File: config.mk
export PLATFORM = asap7
export DESIGN_NAME = button_scan_ctrl
export DESIGN_NICKNAME = d
export VERILOG_FILES = /design/src/rtl/button_scan_ctrl.sv
export SDC_FILE = /design/constraint.sdc
export NUM_CORES = 1
export LEC_CHECK = 0
export BUFFER_PORTS_ARGS = -buffer_cell BUFx2_ASAP7_75t_R
export CORE_ASPECT_RATIO = 2
export CORE_MARGIN = 2
export CORE_UTILIZATION = 50
export CORNER = TC
export DETAILED_ROUTE_END_ITERATION = 16
export HOLD_SLACK_MARGIN = 6.0
export PLACE_DENSITY = 0.7
export SKIP_CTS_REPAIR_TIMING = 1
export SLEW_MARGIN = 10
export SYNTH_ARGS = -nofsm -noshare
export SYNTH_HDL_FRONTEND = slang
export SYNTH_SLANG_ARGS = --single-unit
File: constraint.sdc
# times in ps, capacitances in fF
create_clock -name clk -period 360 [get_ports clk]
set_input_delay 72 -clock clk [delete_from_list [all_inputs] [get_ports clk]]
set_output_delay 72 -clock clk [all_outputs]
set_load 2 [all_outputs]
File: src/rtl/button_scan_ctrl.sv
// Round-robin debounce scheduler: one shared timer serves a bank of buttons.
// Optional BUTTON_SCAN_TOGGLE_EN adds toggle_out, which flips on every committed press.
module button_scan_ctrl #(
  parameter int NB_BUTTONS      = 4,
  parameter int CLK_FREQ        = 95000,
  parameter int DEBOUNCE_PER_MS = 20,
  localparam int DEB_CYCLES     = CLK_FREQ * DEBOUNCE_PER_MS,
  localparam int IDX_W          = $clog2(NB_BUTTONS)
) (
  input  logic                  clk,
  input  logic                  rst_n,
  input  logic [NB_BUTTONS-1:0] buttons_in,
  output logic [NB_BUTTONS-1:0] buttons_stable,
  output logic [NB_BUTTONS-1:0] press_pulse,
  output logic [NB_BUTTONS-1:0] release_pulse,
  output logic                  busy,
  output logic [IDX_W-1:0]      active_idx
`ifdef BUTTON_SCAN_TOGGLE_EN
  ,
  output logic [NB_BUTTONS-1:0] toggle_out
`endif
);

  localparam int CNT_W = (DEB_CYCLES > 1) ? $clog2(DEB_CYCLES) : 1;
  localparam logic [CNT_W-1:0] CNT_LAST = CNT_W'(DEB_CYCLES - 1);
  localparam logic [CNT_W-1:0] CNT_ONE  = CNT_W'(1);
  localparam logic [IDX_W-1:0] LAST_IDX = IDX_W'(NB_BUTTONS - 1);
  localparam logic [IDX_W-1:0] IDX_ONE  = IDX_W'(1);
  localparam logic [IDX_W:0]   NB_W     = (IDX_W + 1)'(NB_BUTTONS);

  typedef enum logic {IDLE, COUNT} state_t;

  state_t                  state_reg;
  logic [CNT_W-1:0]        counter_reg;
  logic [IDX_W-1:0]        rr_ptr_reg;
  logic [NB_BUTTONS-1:0]   sync1_reg;
  logic [NB_BUTTONS-1:0]   s_in_reg;

  logic [NB_BUTTONS-1:0]   pending;
  logic [2*NB_BUTTONS-1:0] pend_dbl;
  logic [NB_BUTTONS-1:0]   pend_rot;
  logic [IDX_W-1:0]        sel_off;
  logic [IDX_W:0]          sel_sum;
  logic [IDX_W:0]          sel_wrap;
  logic [IDX_W-1:0]        sel_idx;
  logic [IDX_W-1:0]        next_ptr;

  always_ff @(posedge clk or negedge rst_n) begin
    if (!rst_n) begin
      sync1_reg <= '0;
      s_in_reg  <= '0;
    end else begin
      sync1_reg <= buttons_in;
      s_in_reg  <= sync1_reg;
    end
  end

  assign pending = s_in_reg ^ buttons_stable;

  // Rotate pending so bit 0 is rr_ptr; the lowest set bit is then the round-robin winner.
  assign pend_dbl = {pending, pending} >> rr_ptr_reg;
  assign pend_rot = pend_dbl[NB_BUTTONS-1:0];

  always_comb begin
    sel_off = '0;
    for (int k = NB_BUTTONS - 1; k >= 0; k--) begin
      if (pend_rot[k]) sel_off = IDX_W'(k);
    end
  end

  assign sel_sum  = {1'b0, rr_ptr_reg} + {1'b0, sel_off};
  assign sel_wrap = (sel_sum >= NB_W) ? (sel_sum - NB_W) : sel_sum;
  assign sel_idx  = sel_wrap[IDX_W-1:0];
  assign next_ptr = (active_idx == LAST_IDX) ? '0 : (active_idx + IDX_ONE);

  always_ff @(posedge clk or negedge rst_n) begin
    if (!rst_n) begin
      state_reg      <= IDLE;
      counter_reg    <= '0;
      rr_ptr_reg     <= '0;
      active_idx     <= '0;
      busy           <= 1'b0;
      buttons_stable <= '0;
      press_pulse    <= '0;
      release_pulse  <= '0;
`ifdef BUTTON_SCAN_TOGGLE_EN
      toggle_out     <= '0;
`endif
    end else begin
      press_pulse   <= '0;
      release_pulse <= '0;
      case (state_reg)
        IDLE: begin
          if (|pending) begin
            active_idx  <= sel_idx;
            counter_reg <= '0;
            state_reg   <= COUNT;
            busy        <= 1'b1;
          end
        end
        COUNT: begin
          if (s_in_reg[active_idx] == buttons_stable[active_idx]) begin
            // Input bounced back inside its window: drop the grant silently.
            rr_ptr_reg <= next_ptr;
            state_reg  <= IDLE;
            busy       <= 1'b0;
          end else if (counter_reg == CNT_LAST) begin
            buttons_stable[active_idx] <= ~buttons_stable[active_idx];
            if (!buttons_stable[active_idx]) begin
              press_pulse[active_idx] <= 1'b1;
`ifdef BUTTON_SCAN_TOGGLE_EN
              toggle_out[active_idx]  <= ~toggle_out[active_idx];
`endif
            end else begin
              release_pulse[active_idx] <= 1'b1;
            end
            rr_ptr_reg <= next_ptr;
            state_reg  <= IDLE;
            busy       <= 1'b0;
          end else begin
            counter_reg <= counter_reg + CNT_ONE;
          end
        end
        default: begin
          state_reg <= IDLE;
          busy      <= 1'b0;
        end
      endcase
    end
  end

endmodule

==> results of run 1 <==
## final timing paths
| path | start | endpoint | slack (ps) | cells after the start |
|---|---|---|---|---|
| min | buttons_in[1] | sync1_reg[1] | 10 | 1 |
| max reg2reg | active_idx[1] | counter_reg[2] | 15 | 9 |
| min reg2reg | sync1_reg[2] | s_in_reg[2] | 43 | 1 |
| max in group asynchronous | rst_n | counter_reg[4] | 263 | 1 |
| min in group asynchronous | rst_n | release_pulse[2] | 44 | 1 |
| max | active_idx[1] | counter_reg[2] | 15 | 9 |
## power by group through the flow
| stage | clock [uW] | combinational (uW) | sequential, uW |
|---|---|---|---|
| 2_1_floorplan | 0 | 199 | 145 |
| 3_3_place_gp | 0 | 235 | 153 |
| 3_5_place_dp | 0 | 237 | 153 |
| 4_1_cts | 92.0 | 237 | 149 |
| 5_1_grt | 96.4 | 248 | 151 |
| 6_report | 90.1 | 238 | 149 |
## final cells by class
cell class / count / area [sq um] / area share [%]
sequential: 47 / 17.82 / 39.59
multi-input combinational: 157 / 17.09 / 37.97
timing repair buffer: 33 / 2.654 / 5.896
tap: 88 / 2.566 / 5.701
tie: 47 / 2.056 / 4.568
inverter: 44 / 1.954 / 4.341
clock buffer: 6 / 0.6853 / 1.523
clock inverter: 2 / 0.1895 / 0.4211
## through the flow
| step | util, % | total power, uW | hold slack (ps) | instance area [sq um] | worst slack [ps] |
|---|---|---|---|---|---|
| 6_report | 62.64 | 477.0 | 10.23 | 45.01 | 14.86 |
| 4_1_cts | 62.64 | 478.8 | 8.812 | 45.01 | 15.50 |
| 3_5_place_dp | 61.42 | 389.8 | 47.48 | 44.13 | 21.29 |
| 5_1_grt | 62.64 | 495.1 | 6.700 | 45.01 | 6.158 |
| 3_3_place_gp | 61.42 | 388.0 | 46.65 | 44.13 | 25.64 |
| 2_1_floorplan | - | 344.4 | 46.63 | 39.64 | 27.73 |
## metal layers
layer	part of all wire, %	track usage [%]
M7	0	0
M6	0	0
M5	2.4	1.829
M4	4.5	1.251
M3	63	13.88
M2	30	8.796
## cell usage in the layout (no fill, tap or decap), drive strengths merged, types with 5 or more instances in the layout
| master | synthesis | final |
|---|---|---|
| BUF | 8 | 39 |
| AOI21 | 5 | 5 |
| AND2 | 14 | 14 |
| INV | 44 | 46 |
| OAI21 | 10 | 10 |
| OR4 | 13 | 13 |
| OR3 | 15 | 15 |
| NOR2 | 12 | 12 |
| TIEHI | 1 | 47 |
| OA21 | 5 | 5 |
| AO21 | 11 | 11 |
| AND3 | 18 | 18 |
| XNOR2 | 11 | 11 |
| OA211 | 11 | 11 |
| NAND2 | 10 | 10 |
| DFFASRHQN | 47 | 47 |
## cells by family (layout without fill, tap and decap cells)
logic type	count (synthesis)	in the layout
AO/OA/AOI/OAI	47	47
AND/OR/NAND/NOR	97	97
flip-flops	47	47
XOR/XNOR	13	13
buffers and inverters	52	85
other	1	47
==> flow_summary.ini, run 1 <==
[placement]
count_of_port_buffers_added_during_placement = 20
globalplace.congestion = 0.5258
dp_hpwl_microns = 571.5
placed_cells_incl_taps = 416

[global_routing]
grt_pass1_vias = 2392
maximum_number_of_pins_on_one_net_before_global_route_repair = 48
grtUsageTotal_pct = 5.458
global_route_wire_length_before_repair_microns = 1130
grt_overflow = 0

[routing]
num_vias = 2493
total_detailed_routing_wirelength_microns = 719
drtPass1Iterations = 3
wl_per_cell_microns = 1.696
m2Wirelength_microns = 214
ant_nets = 0
detailroute.wirelength.m3_microns = 455
wl_m4_microns = 32
via_per_inst = 5.880
remaining_drc_errors = 0
iteration_0_drc_markers = 45

[cts]
ctsLongestPathBuffers = 2
clkSlewWorstSetupHoldPaths_ps = 27
tritoncts = done
htree_levels = 2
cts_root_buffer = BUFx4_ASAP7_75t_R
tritoncts_num_sinks = 47
clk-insertion-delay-late_ps = 59
cts_inserted_buffers = 5

[logic_synthesis]
synth_area_leader_cell = DFFASRHQNx1_ASAP7_75t_R
post_synth_instance_area_sq_um = 37.63
post_synthesis_instance_total = 257
ys_async_sr_fraction_pct = 100.0
synth_cell_type_count = 34
synth_top_cell_area_share_pct = 47.35
synthXorXnorAreaFrac_pct = 5.579
share_of_the_synthesized_area_in_compound_gates_ao_oa_aoi_oai_pct = 13.87
yosysWarnings = 1
adder_and_majority_gate_portion_of_the_synthesized_area_pct = 0
synth_top_cells_by_count = DFFASRHQNx1_ASAP7_75t_R, INVx1_ASAP7_75t_R, OR3x1_ASAP7_75t_R
seq_area_frac_synth_pct = 47.35
yosys_register_bits = 47
synth_simple_gate_area_share_pct = 25.96
most_instantiated_library_cell_after_synthesis = DFFASRHQNx1_ASAP7_75t_R
synthesis.area_per_instance_sq_um = 0.1464
dominant_combinational_cell_family_by_area_after_synthesis = simple AND/OR/NAND/NOR gates
synth_flop_cell = DFFASRHQNx1_ASAP7_75t_R
leading_cell_types_by_total_area_after_synthesis = DFFASRHQNx1_ASAP7_75t_R, INVx1_ASAP7_75t_R, XNOR2x2_ASAP7_75t_R

[cells_and_area]
num-fill-cells = 430
finish.cell_count_without_fillers = 424
layout-drive-gt1-share_pct = 28.57
design.final.nets = 341
syn_to_final_growth_pct = 19.60
antenna_cells_inserted = 0
number_of_flip_flops_in_the_largest_register = 21

[die]
chipHeight_microns = 16.27
die_area_sq_um = 164.9
boundaryPins = 21
floorplan.die.width_microns = 10.13
initial_utilization_pct = 52.37
fp.coreArea_sq_um = 71.85
placementRows = 44

[sta]
final-hold-violation-count = 0
final-max-slew-violation-count = 0
fin_setup_tns_ps = 0
relSlewSlack_pct = 30.81
final.min_clock_period_ps = 345.1
post-route-period-util_pct = 95.87
worstMarginPinSlew_ps = 221.4
worst_clock_skew_ps = 3.209
fmax_mhz = 2897
finalSetupViolCount = 0
grt_setup_unrepaired = no

[setup_path]
critPathBufInv = 2
critical_path.startpoint_type = register
biggest_fanout_along_the_worst_timing_path = 8
critical-path-top-delay-family = simple AND/OR/NAND/NOR gates
worst_path_max_delay_cell = DFFASRHQNx1_ASAP7_75t_R
path_class = register to register
crit_arrival_ps = 388
crit_path_cell_trace = BUFx3 -> AND2x2 -> AOI21x1 -> OR4x1 -> AND4x2 -> BUFx3 -> AND4x1 -> XNOR2x2 -> AND2x2
cp-end-kind = register
cpPeakStageDelay_ps = 69
worst-endpoint-required_ps = 403

[power_and_ir_drop]
p_clk_share_pct = 18.9
vdd_ir_drop_max_v = 0.002870
seq_power_share_pct = 31.3
internal_power_uw = 263.9
switching_power_uw = 213.1
combinationalPowerShare_pct = 49.8
power_leakage_uw = 0.03095
pwr_density_cell_nw_per_um2 = 10600
switching_share_pct = 44.67

[flow_run]
count_of_maximum_capacitance_violations = 0

[worst_hold_path]
class_of_the_tightest_hold_or_removal_check = input pin to register

[run_status]
status = finished, final reports clean
Note: power is estimated with default switching activity, not from simulation.
==> inputs of run 2 (changes only) <==
--- a/config.mk
+++ b/config.mk
@@ -5,14 +5,13 @@
 export SDC_FILE = /design/constraint.sdc
 export NUM_CORES = 1
 export LEC_CHECK = 0
-export BUFFER_PORTS_ARGS = -buffer_cell BUFx2_ASAP7_75t_R
 export CORE_ASPECT_RATIO = 2
 export CORE_MARGIN = 2
-export CORE_UTILIZATION = 50
+export CORE_UTILIZATION = 32
 export CORNER = TC
 export DETAILED_ROUTE_END_ITERATION = 16
+export DONT_BUFFER_PORTS = 1
 export HOLD_SLACK_MARGIN = 6.0
-export PLACE_DENSITY = 0.7
 export SKIP_CTS_REPAIR_TIMING = 1
 export SLEW_MARGIN = 10
 export SYNTH_ARGS = -nofsm -noshare
==> constraint.sdc (replaced) <==
# times in ps, capacitances in fF
create_clock -name clk -period 360 [get_ports clk]
set_input_delay 72 -clock clk [delete_from_list [all_inputs] [get_ports clk]]
set_output_delay 72 -clock clk [all_outputs]
set_load 0.5 [all_outputs]
==> run 2 against run 1 <==
Non-clock buffer count decreased by 14. Power decreased by 1.1%. Combinational power shrank 2%. Setup slack got worse by 2.4 ps. Critical endpoint is now counter_reg[14]. Highest routed layer unchanged.
==> flow_summary.ini, run 2 (same netlist as run 1, synthesis figures left out) <==
[sta]
final.min_clock_period_ps = 347.5
relSlewSlack_pct = 33.54
final-max-slew-violation-count = 0
final-hold-violation-count = 0
fin_setup_tns_ps = 0
hold_ws_ps = 11.98
finalSetupViolCount = 0
worst_clock_skew_ps = 5.064
worstMarginPinSlew_ps = 212.7
post-route-period-util_pct = 96.53
grt_setup_unrepaired = no
post-route-worst-setup-slack_ps = 12.48
fmax_mhz = 2878

[global_routing]
grt_overflow = 0
grt_most_used_layer = M3
grt_pass1_vias = 2385
grtUsageTotal_pct = 4.198
grt_use_m3_pct = 10.88
m2_routing_resource_usage_after_global_routing_pct = 6.068
global_route_wire_length_before_repair_microns = 1190
maximum_number_of_pins_on_one_net_before_global_route_repair = 48
m4_usage_pct = 1.168

[cells_and_area]
final_cell_mix = DFFASRHQNx1_ASAP7_75t_R, TIEHIx1_ASAP7_75t_R, INVx1_ASAP7_75t_R
antenna_cells_inserted = 0
syn_to_final_growth_pct = 19.10
design.final.nets = 327
number_of_flip_flops_in_the_largest_register = 21
layout-drive-gt1-share_pct = 25.47

[setup_path]
cpPeakStageDelay_ps = 64
crit_path_cell_trace = BUFx6f -> AND2x2 -> AOI21x1 -> OR4x1 -> AND4x2 -> AND3x1 -> AO21x1 -> OA211x2
critical-path-top-delay-family = simple AND/OR/NAND/NOR gates
worst_path_max_delay_cell = DFFASRHQNx1_ASAP7_75t_R
critPathBufInv = 1
worst-r2r-setup-slack_ps = 12
path_class = register to register
critical_path.startpoint_type = register
reg2reg_from = active_idx[1]
crit_arrival_ps = 389
biggest_fanout_along_the_worst_timing_path = 13
r2r_cells = 8
reg_to_reg_critical_path_endpoint = counter_reg[14]
worst-endpoint-required_ps = 401
cp-end-kind = register

[worst_hold_path]
hp-start = buttons_in[2]
class_of_the_tightest_hold_or_removal_check = input pin to register
whs_endpoint = sync1_reg[2]
min_path_cells = 1

[power_and_ir_drop]
p_clk_share_pct = 20.0
switching_power_uw = 203.7
vdd_ir_drop_max_v = 0.002418
internal_power_uw = 268.3
seq_power_share_pct = 30.5
switching_share_pct = 43.15
pwr_density_cell_nw_per_um2 = 10530
combinationalPowerShare_pct = 49.5
power_leakage_uw = 0.02964

[cts]
tritoncts_num_sinks = 47
htree_levels = 2
cts_inserted_buffers = 5
clkSlewWorstSetupHoldPaths_ps = 28
clk-insertion-delay-late_ps = 59
ctsLongestPathBuffers = 2
cts_root_buffer = BUFx4_ASAP7_75t_R
tritoncts = done

[routing]
num_vias = 2488
ant_nets = 0
wl_per_cell_microns = 1.770
via_per_inst = 5.733
total_detailed_routing_wirelength_microns = 768
wl_m4_microns = 42
detailroute.wirelength.m3_microns = 478
m2Wirelength_microns = 216
remaining_drc_errors = 0
iteration_0_drc_markers = 57
drtPass1Iterations = 2

[die]
boundaryPins = 21
floorplan.die.width_microns = 11.67
placementRows = 56
chipHeight_microns = 19.34
initial_utilization_pct = 32.69
die_area_sq_um = 225.6
fp.coreArea_sq_um = 115.1

[placement]
count_of_port_buffers_added_during_placement = 0
globalplace.congestion = 0.5981
pre_cts_slack_ps = 21.01
dp_hpwl_microns = 592.4

[run_status]
status = finished, final reports clean

[flow_run]
count_of_maximum_capacitance_violations = 0
## run 2: changes by cell type in the layout (fill, tap and decap cells not counted), sizes merged
cell	change
INV	-2
BUF	-12
## run 2: how the worst max path moves through the flow
stage,endpoint,slack [ps],cells past startpoint,startpoint
finish,counter_reg[14],12,8,active_idx[1]
global route,counter_reg[14],4,8,active_idx[1]
CTS,counter_reg[14],17,8,active_idx[1]
detailed placement,counter_reg[14],21,8,active_idx[1]
global placement,counter_reg[13],24,7,buttons_stable[3]
floorplan,counter_reg[18],28,9,active_idx[1]
## run 2: power by group through the flow
stage	clock network, uW	registers, uW	logic [uW]
after floorplan	0	145	196
after global placement	0	147	228
after detailed placement	0	147	229
after CTS	95.9	144	230
after global routing	99.7	146	244
final	94.3	144	234
## run 2: per-layer routing
metal	vias to the layer above	share of wire (%)
M3	96	62
M6	0	0
M2	1434	28
M7	-	0
M1	937	-
M4	21	5.5
M5	0	3.9
## run 2: area by class of cell
| class | count | area (sq um) |
|---|---|---|
| tie | 47 | 2.056 |
| timing repair buffer | 19 | 1.706 |
| sequential | 47 | 17.82 |
| inverter | 44 | 1.954 |
| fill | 601 | 70.30 |
| multi-input combinational | 157 | 17.09 |
| tap | 112 | 3.266 |
| clock buffer | 8 | 0.9331 |
## run 2: worst register-to-register path: stages (launching register included)
cell	delay, ps
DFFASRHQNx1_ASAP7_75t_R	64
BUFx6f_ASAP7_75t_R	29
AND2x2_ASAP7_75t_R	27
AOI21x1_ASAP7_75t_R	20
OR4x1_ASAP7_75t_R	23
AND4x2_ASAP7_75t_R	57
AND3x1_ASAP7_75t_R	56
AO21x1_ASAP7_75t_R	28
OA211x2_ASAP7_75t_R	27
## run 2: per-stage QoR
| stage | power (uW) | instance area, sq um | std cells | util, % |
|---|---|---|---|---|
| 2_1_floorplan | 341.4 | 39.64 | 303 | - |
| 3_3_place_gp | 375.5 | 43.52 | 421 | 37.80 |
| 3_5_place_dp | 376.6 | 43.52 | 421 | 37.80 |
| 4_1_cts | 470.1 | 44.45 | 429 | 38.61 |
| 5_1_grt | 489.8 | 44.82 | 434 | 38.93 |
| 6_report | 472.0 | 44.82 | 434 | 38.93 |
==> inputs of run 3 (changes only) <==
--- a/config.mk
+++ b/config.mk
@@ -5,6 +5,8 @@
 export SDC_FILE = /design/constraint.sdc
 export NUM_CORES = 1
 export LEC_CHECK = 0
+export CELL_PAD_IN_SITES_DETAIL_PLACEMENT = 1
+export CELL_PAD_IN_SITES_GLOBAL_PLACEMENT = 2
 export CORE_ASPECT_RATIO = 2
 export CORE_MARGIN = 2
 export CORE_UTILIZATION = 32
@@ -12,6 +14,7 @@
 export DETAILED_ROUTE_END_ITERATION = 16
 export DONT_BUFFER_PORTS = 1
 export HOLD_SLACK_MARGIN = 6.0
+export PLACE_DENSITY_LB_ADDON = 0.1
 export SKIP_CTS_REPAIR_TIMING = 1
 export SLEW_MARGIN = 10
 export SYNTH_ARGS = -nofsm -noshare
==> run 3 against run 2 <==
Worst hold slack lost 1.5 ps. Routed wire length grew 13%. Die area is the same. Final area grew 0.78%. Clock power shrank 12%. Highest routed layer unchanged. Global-route usage grew 0.55 points. Sequential power is essentially flat. Core utilization grew 0.30 points. First-iteration DRC count grew 25%. Final cell count grew 1.4%. Power shrank 1.0%. Combinational power is essentially flat.
==> flow_summary.ini, run 3 (same netlist as run 1, synthesis figures left out) <==
[cts]
clk-insertion-delay-late_ps = 59
ctsLongestPathBuffers = 2
cts_inserted_buffers = 5
htree_levels = 2
tritoncts = done
tritoncts_num_sinks = 47
clkSlewWorstSetupHoldPaths_ps = 29
cts_root_buffer = BUFx4_ASAP7_75t_R

[setup_path]
cp-end-kind = register
biggest_fanout_along_the_worst_timing_path = 7
path_class = register to register
worst-endpoint-required_ps = 403
critical_path.startpoint_type = register
cpPeakStageDelay_ps = 82
crit_path_cell_trace = XOR2x2 -> NOR2x1 -> NAND3x1 -> OA21x2 -> AND3x1 -> AO21x1 -> OA211x2
worst_path_max_delay_cell = DFFASRHQNx1_ASAP7_75t_R
critPathBufInv = 0
crit_arrival_ps = 387
critical-path-top-delay-family = simple AND/OR/NAND/NOR gates

[power_and_ir_drop]
power_leakage_uw = 0.03011
seq_power_share_pct = 31.6
switching_power_uw = 212.5
vdd_ir_drop_max_v = 0.002657
switching_share_pct = 45.49
p_clk_share_pct = 17.8
pwr_density_cell_nw_per_um2 = 10340
combinationalPowerShare_pct = 50.7
internal_power_uw = 254.6

[die]
initial_utilization_pct = 32.69
floorplan.die.width_microns = 11.67
boundaryPins = 21
fp.coreArea_sq_um = 115.1
chipHeight_microns = 19.34
placementRows = 56
die_area_sq_um = 225.6

[sta]
relSlewSlack_pct = 32.77
fin_setup_tns_ps = 0
grt_setup_unrepaired = no
final-max-slew-violation-count = 0
post-route-period-util_pct = 95.65
worst_clock_skew_ps = 4.574
final.min_clock_period_ps = 344.3
post-route-worst-setup-slack_ps = 15.66
final-hold-violation-count = 0
finalSetupViolCount = 0
worstMarginPinSlew_ps = 215.1
fmax_mhz = 2904

[placement]
globalplace.congestion = 0.5596
placed_cells_incl_taps = 424
count_of_port_buffers_added_during_placement = 0
dp_hpwl_microns = 681.5
pre_cts_slack_ps = 20.75

[routing]
drtPass1Iterations = 4
total_detailed_routing_wirelength_microns = 870
via_per_inst = 5.555
wl_per_cell_microns = 1.977
num_vias = 2444
remaining_drc_errors = 0
ant_nets = 0
iteration_0_drc_markers = 71

[run_status]
status = finished, final reports clean

[worst_hold_path]
class_of_the_tightest_hold_or_removal_check = input pin to register

[flow_run]
count_of_maximum_capacitance_violations = 0

[global_routing]
global_route_wire_length_before_repair_microns = 1318
maximum_number_of_pins_on_one_net_before_global_route_repair = 48
grt_overflow = 0
grtUsageTotal_pct = 4.753
grt_pass1_vias = 2445

[cells_and_area]
antenna_cells_inserted = 0
final_cell_mix = DFFASRHQNx1_ASAP7_75t_R, TIEHIx1_ASAP7_75t_R, INVx1_ASAP7_75t_R
syn_to_final_growth_pct = 20.03
design.final.nets = 333
finish.cell_count_without_fillers = 440
number_of_flip_flops_in_the_largest_register = 21
layout-drive-gt1-share_pct = 26.83
==> run 3: changes by cell type in the layout (fill, tap and decap cells not counted) <==
| cell | change |
|---|---|
| BUFx2_ASAP7_75t_R | +2 |
| BUFx3_ASAP7_75t_R | +2 |
| BUFx6f_ASAP7_75t_R | +1 |
| BUFx8_ASAP7_75t_R | -2 |
| INVx3_ASAP7_75t_R | +2 |
| INVx4_ASAP7_75t_R | +1 |
==> run 3: path summary, 6_finish.rpt <==
kind / start / end / slack [ps] / cells after the start
max reg2reg: buttons_stable[3] / counter_reg[16] / 16 / 7
min reg2reg: sync1_reg[0] / s_in_reg[0] / 41 / 1
min in group asynchronous: rst_n / buttons_stable[1] / 54 / 1
min: buttons_in[0] / sync1_reg[0] / 11 / 1
max: buttons_stable[3] / counter_reg[16] / 16 / 7
max in group asynchronous: rst_n / counter_reg[4] / 266 / 1
==> run 3: power groups by stage <==
| stage | Clock (uW) | Combinational [uW] | Sequential, uW |
|---|---|---|---|
| floorplan | 0 | 196 | 145 |
| global route | 90.3 | 250 | 150 |
| global placement | 0 | 234 | 151 |
| CTS | 86.1 | 236 | 148 |
| detailed placement | 0 | 235 | 151 |
| finish | 83.0 | 237 | 147 |
==> run 3: routing by layer <==
metal / wire, microns / vias to the layer above / global-route usage, %
M1: - / 949 / -
M2: 265 / 1421 / 7.254
M3: 548 / 57 / 12.53
M4: 31 / 17 / 1.026
M5: 24 / 0 / 1.694
M6: 0 / 0 / 0
M7: 0 / - / 0
==> run 3: worst reg2reg max path, stage by stage, from the launching register on <==
cell and delay (ps):
DFFASRHQNx1_ASAP7_75t_R 82, XOR2x2_ASAP7_75t_R 51, NOR2x1_ASAP7_75t_R 23, NAND3x1_ASAP7_75t_R 31, OA21x2_ASAP7_75t_R 38, AND3x1_ASAP7_75t_R 50
AO21x1_ASAP7_75t_R 28, OA211x2_ASAP7_75t_R 26
==> run 3: cell type report <==
type,count,area [sq um]
inverter,44,1.954
multi-input combinational,157,17.09
clock buffer,5,0.5103
tie,47,2.056
clock inverter,3,0.2333
fill,733,69.95
sequential,47,17.82
timing repair buffer,25,2.245
tap,112,3.266
==> run 3: through the flow <==
step | power (uW) | hold slack [ps] | cell area [sq um] | util (%)
5_1_grt | 489.9 | 6.557 | 45.17 | 39.24
4_1_cts | 470.0 | -17.85 | 44.59 | 38.73
3_3_place_gp | 385.8 | 46.85 | 43.84 | 38.08
2_1_floorplan | 341.4 | 46.63 | 39.64 | -
6_report | 467.0 | 10.51 | 45.17 | 39.24
3_5_place_dp | 386.5 | 47.10 | 43.84 | 38.08
